--- src/rtl/alu_pkg.sv ---
// Shared definitions for the sequential W-bit ALU.
//   op_e     : 4-bit operation codes
//   state_e  : control FSM states
//   *_IDX    : bit positions of N, Z, C, V inside the nzcv register
package alu_pkg;

  typedef enum logic [3:0] {
    OP_ADD  = 4'd0,
    OP_SUB  = 4'd1,
    OP_RSB  = 4'd2,
    OP_BIC  = 4'd3,
    OP_AND  = 4'd4,
    OP_ORR  = 4'd5,
    OP_EOR  = 4'd6,
    OP_XNOR = 4'd7,
    OP_ADC  = 4'd8,
    OP_SBC  = 4'd9,
    OP_LSL  = 4'd10,
    OP_LSR  = 4'd11,
    OP_ASR  = 4'd12,
    OP_MUL  = 4'd13,
    OP_CMP  = 4'd14,
    OP_MOV  = 4'd15
  } op_e;

  typedef enum logic [1:0] {
    IDLE = 2'd0,
    BUSY = 2'd1,
    DONE = 2'd2
  } state_e;

  localparam int N_IDX = 3;
  localparam int Z_IDX = 2;
  localparam int C_IDX = 1;
  localparam int V_IDX = 0;

  function automatic logic is_shift(op_e op);
    return (op == OP_LSL) || (op == OP_LSR) || (op == OP_ASR);
  endfunction

endpackage

--- src/rtl/alu_iter_unit.sv ---
// Multi-cycle datapath: shift-add multiplier and one-bit-per-cycle shifter.
//   clk, rst_n : clock, async active-low reset
//   start      : load operands and begin (op is MUL or a shift with amount != 0)
//   start_op   : operation being started
//   a, b       : operands; b[S-1:0] is the shift amount, b is the multiplier
//   done       : high during the last iteration cycle
//   res        : value after the current iteration (valid with done)
//   c_out      : bit shifted out in the current iteration (shifts only)
module alu_iter_unit
  import alu_pkg::*;
#(
  parameter int W = 8
) (
  input  logic         clk,
  input  logic         rst_n,
  input  logic         start,
  input  op_e          start_op,
  input  logic [W-1:0] a,
  input  logic [W-1:0] b,
  output logic         done,
  output logic [W-1:0] res,
  output logic         c_out
);

  localparam int S = $clog2(W);

  op_e          op_q;
  logic [S:0]   cnt;     // iterations still to run, 0 = inactive
  logic [W-1:0] acc;     // MUL partial product
  logic [W-1:0] opnd;    // MUL multiplicand (shifts left) or shift value
  logic [W-1:0] mplier;  // MUL multiplier (shifts right)
  logic [W-1:0] step_res;
  logic         step_c;

  always_comb begin
    step_res = opnd;
    step_c   = 1'b0;
    case (op_q)
      OP_MUL: step_res = acc + (mplier[0] ? opnd : '0);
      OP_LSL: begin
        step_res = {opnd[W-2:0], 1'b0};
        step_c   = opnd[W-1];
      end
      OP_LSR: begin
        step_res = {1'b0, opnd[W-1:1]};
        step_c   = opnd[0];
      end
      default: begin
        step_res = {opnd[W-1], opnd[W-1:1]};
        step_c   = opnd[0];
      end
    endcase
  end

  assign done  = (cnt == (S+1)'(1));
  assign res   = step_res;
  assign c_out = step_c;

  always_ff @(posedge clk or negedge rst_n) begin
    if (!rst_n) begin
      op_q   <= OP_MUL;
      cnt    <= '0;
      acc    <= '0;
      opnd   <= '0;
      mplier <= '0;
    end else if (start) begin
      op_q   <= start_op;
      cnt    <= (start_op == OP_MUL) ? (S+1)'(W) : {1'b0, b[S-1:0]};
      acc    <= '0;
      opnd   <= a;
      mplier <= b;
    end else if (cnt != '0) begin
      cnt <= cnt - (S+1)'(1);
      if (op_q == OP_MUL) begin
        acc    <= step_res;
        opnd   <= {opnd[W-2:0], 1'b0};
        mplier <= {1'b0, mplier[W-1:1]};
      end else begin
        opnd <= step_res;
      end
    end
  end

endmodule

--- src/rtl/wbit_alu_seq.sv ---
// Handshaked W-bit ALU with registered NZCV flags.
// Single-cycle ops complete in one cycle; MUL and nonzero shifts iterate
// in alu_iter_unit while the FSM sits in BUSY.
//   clk, rst_n           : clock, async active-low reset
//   in_valid / in_ready  : operation handshake
//   in_a, in_b, in_op    : operands and op code
//   in_setf              : update nzcv when this op completes
//   out_valid / out_ready: result handshake
//   result, nzcv         : registered result and flags ({N,Z,C,V})
module wbit_alu_seq
  import alu_pkg::*;
#(
  parameter int W = 8
) (
  input  logic         clk,
  input  logic         rst_n,
  input  logic         in_valid,
  output logic         in_ready,
  input  logic [W-1:0] in_a,
  input  logic [W-1:0] in_b,
  input  logic [3:0]   in_op,
  input  logic         in_setf,
  output logic         out_valid,
  input  logic         out_ready,
  output logic [W-1:0] result,
  output logic [3:0]   nzcv
);

  localparam int S = $clog2(W);

  state_e       state;
  op_e          op;
  logic         accept, go_iter;
  logic         setf_q, mul_q;

  // single-cycle path
  logic [W-1:0] x, y;
  logic         cin;
  logic [W:0]   sum;
  logic         v_ar;
  logic [W-1:0] b_res, flag_src;
  logic         b_c, b_v;
  logic [3:0]   b_nzcv;

  // iterative path
  logic         it_done, it_c;
  logic [W-1:0] it_res;
  logic [3:0]   it_nzcv;

  assign op        = op_e'(in_op);
  assign in_ready  = rst_n & ((state == IDLE) | ((state == DONE) & out_ready));
  assign accept    = in_valid & in_ready;
  assign go_iter   = accept & ((op == OP_MUL) | (is_shift(op) & (in_b[S-1:0] != '0)));
  assign out_valid = (state == DONE);

  // Every arithmetic op is x + y + cin; subtraction pre-inverts y so the
  // carry-out reads as "no borrow".
  always_comb begin
    x   = in_a;
    y   = ~in_b;
    cin = 1'b1;
    case (op)
      OP_ADD: begin y = in_b; cin = 1'b0;       end
      OP_ADC: begin y = in_b; cin = nzcv[C_IDX]; end
      OP_SBC: cin = nzcv[C_IDX];
      OP_RSB: begin x = in_b; y = ~in_a;        end
      default: ;
    endcase
  end

  assign sum  = {1'b0, x} + {1'b0, y} + {{W{1'b0}}, cin};
  assign v_ar = (x[W-1] == y[W-1]) & (sum[W-1] != x[W-1]);

  always_comb begin
    b_res = sum[W-1:0];
    b_c   = sum[W];
    b_v   = v_ar;
    case (op)
      OP_CMP:  b_res = in_a;
      OP_BIC:  begin b_res = in_a & ~in_b;   b_c = 1'b0; b_v = 1'b0; end
      OP_AND:  begin b_res = in_a & in_b;    b_c = 1'b0; b_v = 1'b0; end
      OP_ORR:  begin b_res = in_a | in_b;    b_c = 1'b0; b_v = 1'b0; end
      OP_EOR:  begin b_res = in_a ^ in_b;    b_c = 1'b0; b_v = 1'b0; end
      OP_XNOR: begin b_res = ~(in_a ^ in_b); b_c = 1'b0; b_v = 1'b0; end
      OP_MOV:  begin b_res = in_b;           b_c = 1'b0; b_v = 1'b0; end
      // only zero-amount shifts take this path
      OP_LSL, OP_LSR, OP_ASR, OP_MUL: begin
        b_res = in_a;
        b_c   = nzcv[C_IDX];
        b_v   = nzcv[V_IDX];
      end
      default: ;
    endcase
  end

  // CMP reports N/Z of the difference while result carries A through
  assign flag_src = (op == OP_CMP) ? sum[W-1:0] : b_res;
  assign b_nzcv   = {flag_src[W-1], flag_src == '0, b_c, b_v};

  // nzcv cannot change while BUSY, so the live register supplies retained bits
  assign it_nzcv = {it_res[W-1], it_res == '0,
                    mul_q ? nzcv[C_IDX] : it_c, nzcv[V_IDX]};

  alu_iter_unit #(.W(W)) u_iter (
    .clk      (clk),
    .rst_n    (rst_n),
    .start    (go_iter),
    .start_op (op),
    .a        (in_a),
    .b        (in_b),
    .done     (it_done),
    .res      (it_res),
    .c_out    (it_c)
  );

  always_ff @(posedge clk or negedge rst_n) begin
    if (!rst_n) begin
      state  <= IDLE;
      result <= '0;
      nzcv   <= '0;
      setf_q <= 1'b0;
      mul_q  <= 1'b0;
    end else if (accept) begin
      setf_q <= in_setf;
      mul_q  <= (op == OP_MUL);
      if (go_iter) begin
        state <= BUSY;
      end else begin
        state  <= DONE;
        result <= b_res;
        if (in_setf) nzcv <= b_nzcv;
      end
    end else if ((state == BUSY) && it_done) begin
      state  <= DONE;
      result <= it_res;
      if (setf_q) nzcv <= it_nzcv;
    end else if ((state == DONE) && out_ready) begin
      state <= IDLE;
    end
  end

endmodule

--- config.mk ---
export PLATFORM = ihp-sg13g2
export DESIGN_NAME = wbit_alu_seq
export DESIGN_NICKNAME = d
export VERILOG_FILES = /design/src/rtl/alu_pkg.sv /design/src/rtl/alu_iter_unit.sv /design/src/rtl/wbit_alu_seq.sv
export SDC_FILE = /design/constraint.sdc
export NUM_CORES = 1
export LEC_CHECK = 0
export ABC_AREA = 1
export CAP_MARGIN = 20
export CELL_PAD_IN_SITES_DETAIL_PLACEMENT = 0
export CELL_PAD_IN_SITES_GLOBAL_PLACEMENT = 1
export CORE_UTILIZATION = 44
export DETAILED_ROUTE_END_ITERATION = 10
export DONT_BUFFER_PORTS = 1
export GPL_TIMING_DRIVEN = 0
export PLACE_DENSITY = 0.85
export SLEW_MARGIN = 25
export SYNTH_ARGS = -nofsm -noshare
export SYNTH_HDL_FRONTEND = slang
export SYNTH_SLANG_ARGS = --single-unit
--- constraint.sdc ---
create_clock -name clk -period 1.8 [get_ports clk]
set_input_delay 0.09 -clock clk [delete_from_list [all_inputs] [get_ports clk]]
set_output_delay 0.09 -clock clk [all_outputs]
set_load 0.02 [all_outputs]
==> results_dict.tcl <==
set metrics [dict create \
    status "completed" \
    yosys-top-cells-area "dfrbpq_1, nand2_1, o21ai_1" \
    die-height_um 159 \
    power.total_w 0.00482 \
    grt_pass1_vias 3896 \
    start_kind "flop" \
    grt_antenna_before_repair 0 \
    finalCritPeriodShare 0.991 \
    worstSetupEndpointType "flop" \
    cts_buffers 9 \
    dp_hpwl_mm 12.5 \
    routed_wl_mm 17.0 \
    ant_nets 0 \
    dr.pass1.iters 4 \
    yosysWarnings 1 \
    grt_first_pass_wirelength_mm 25.9 \
    synthToLayoutAreaGrowth_pct 17.8 \
    skew_ns 0.00747 \
    grt_max_degree 21 \
    drtIter0Drc 313 \
    crit_slowest_cell "dfrbpq_2" \
    vias_per_cell 6.56 \
    synth_seq_cells 48 \
    diodes 0 \
    crit_required_ns 1.91 \
    gp_congestion 0.498 \
    hold_class "input port to flop" \
    wl_per_cell_um 25.8 \
    p_per_area_mw_per_mm2 602 \
    worst_pin_slew_ns 0.337 \
    syn_avg_cell_area_um2 12.0 \
    cp_slowest_stage_delay_ns 0.21 \
    metal4_wirelength_mm 1.15 \
    syn_nets 591 \
    cts.htree.levels 3 \
    design.core.area_mm2 0.0150 \
    fin_util 0.534 \
    crit_path_cell_trace "inv_2 > nor3_2 > inv_1 > o21ai_1 > inv_1 > o21ai_1 > nand2_1 > nand2_2 > nand2_2 > nand2_2 > nand2_2 > nand2_2 > nand2_2 > nand3_1 > nand3b_1 > buf_1 > a21oi_2 > nor2_2 > a22oi_1" \
    overflow 0 \
    vdd_drop_max_uv 16500 \
    wl_metal2_mm 9.05 \
    grt_setup_unrepaired "true" \
    clk_latency_ns 0.24 \
    slew_headroom 0.866 \
    slew_violations 0 \
    leakage_nw 478 \
    portBuffers 0 \
    cts_tree "built" \
    setup_viol 0 \
    layout-drive-gt1-share 0.147 \
    start_util 0.453 \
    crit_arrival_ns 1.90 \
    cp.buffers_inverters 4 \
    ys_seq_area_frac 0.346 \
    cts_sinks 48 \
    critical_path_peak_fanout 5 \
    grt_use_total 0.0887 \
    syn_inst 566 \
    rows 32 \
    synthDistinctLibCells 30 \
    min_period_ns 1.78 \
    die_w_um 159 \
    clockRootBuffer "buf_4" \
    drv_fanout 0 \
    clk_pin_slew_ns 0.05 \
    worst_path_most_repeated_cell "nand2_2" \
    worstSetupPathType "flop to flop" \
    ctsLongestPathBuffers 2 \
    io_pins 39 \
    wl_metal3_mm 6.82 \
    final_nets 686 \
    hold_viol_final 0 \
    synth_top_area_share 0.346 \
    critPathTopFamily "simple AND/OR/NAND/NOR gates" \
    syn-cell-area_mm2 0.00679 \
    max_freq_ghz 0.561 \
    dieArea_mm2 0.0254 \
    drc 0 \
    maxCapViolCount 0 \
    nFillCells 882 \
    via_count 4324 \
    yosys.area.top_type "dfrbpq_1" \
    num_tap_cells 0 \
]
==> through the flow <==
step                worst slack [ns]  std cells  instance area [µm²]  TNS (ns)  hold WS [ns]
CTS                         0.000881        632                 7560         0       0.00226
global route                  -0.136        659                 8000    -0.806       0.00736
floorplan                     0.0807        566                 6790         0         0.187
global placement              -0.448        566                 6790     -8.18         0.218
finish                        0.0161        659                 8000         0        0.0189
detailed placement            -0.697        582                 6910    -21.06         0.221
==> path summary, 6_finish.rpt <==
check | start | end | slack [ns] | cells after the start
min in group asynchronous | rst_n | u_iter.acc[7]$_DFFE_PN0P_ | 0.35 | 1
min | in_b[0] | u_iter.mplier[0]$_DFFE_PN0P_ | 0.02 | 2
min reg2reg | mul_q$_DFFE_PN0P_ | mul_q$_DFFE_PN0P_ | 0.30 | 2
max reg2reg | u_iter.mplier[0]$_DFFE_PN0P_ | result[7]$_DFFE_PN0P_ | 0.02 | 19
max in group asynchronous | rst_n | u_iter.mplier[6]$_DFFE_PN0P_ | 0.86 | 3
max | u_iter.mplier[0]$_DFFE_PN0P_ | result[7]$_DFFE_PN0P_ | 0.02 | 19
==> Yosys cell counts, drive strengths merged <==
library cell and count:
a221oi 10, a22oi 17, nand4 2, and3 2, a21o 7, inv 71
nor2 54, nand2 106, nor3 5, dfrbpq 48, mux2 1, nor4 4
buf 19, xor2 1, a21oi 66, nor2b 15, nand3b 3, or2 1
o21ai 70, nand3 37, nand2b 20, xnor2 7
==> cells in the final DEF (no fill, tap or decap), drive strengths merged <==
cell type and instances:
a21o 7, a21oi 66, a221oi 10, a22oi 17, and3 2, buf 102
dfrbpq 48, dlygate4sd3 10, inv 71, mux2 1, nand2 106, nand2b 20
nand3 37, nand3b 3, nand4 2, nor2 54, nor2b 15, nor3 5
nor4 4, o21ai 70, or2 1, xnor2 7, xor2 1
==> logic make-up (layout without fill, tap and decap cells) <==
family	count (synthesis)	after routing	share of synthesized area
simple gates	249	249	0.303
xor+xnor	8	8	0.0171
flops	48	48	0.346
compound gates	170	170	0.246
mux	1	1	0.00267
buf+inv	90	183	0.0847
==> cell type report <==
cell class | instances | area, µm² | area share
plain buffers | 17 | 209 | 0.0261
multi-input cells | 428 | 4020 | 0.503
flip-flops and latches | 48 | 2360 | 0.295
clock buffers | 9 | 131 | 0.0163
repair buffers | 86 | 876 | 0.110
inverters | 71 | 403 | 0.0504
==> worst register-to-register path: cells and delay by family, from the launching register on <==
kind	cells	stage delay, ns
compound gates	4	0.39
buf+inv	4	0.26
flops	1	0.21
simple gates	11	0.80
==> repair_timing <==
action                     in CTS  in global routing
hold buffers                    9                  1
setup buffers                  33                 27
pin swaps                      14                 30
hold endpoints to repair       16                  1
resized for setup              41                 43
setup endpoints to repair      45                 33
==> registers in the layout, summed over array words and instances, names as in the netlist <==
register and flops:
nzcv 4, u_iter.mplier 8, u_iter.acc 8, mul_q 1, u_iter.cnt 4, u_iter.op_q 4
setf_q 1, u_iter.opnd 8, result 8, state 2
==> where the power goes <==
group	internal, W	switching [W]
combinational	0.000811	0.00120
sequential	0.00210	0.000288
clock	0.000184	0.000235
total	0.00309	0.00173
==> routing by layer <==
layer,GRT usage,up-vias,share of wire
Metal1,-,2134,-
Metal2,0.244,2000,0.53
Metal3,0.124,188,0.40
Metal4,0.00124,2,0.068
Metal5,0,-,0.00012
Note: power is estimated with default switching activity, not from simulation.
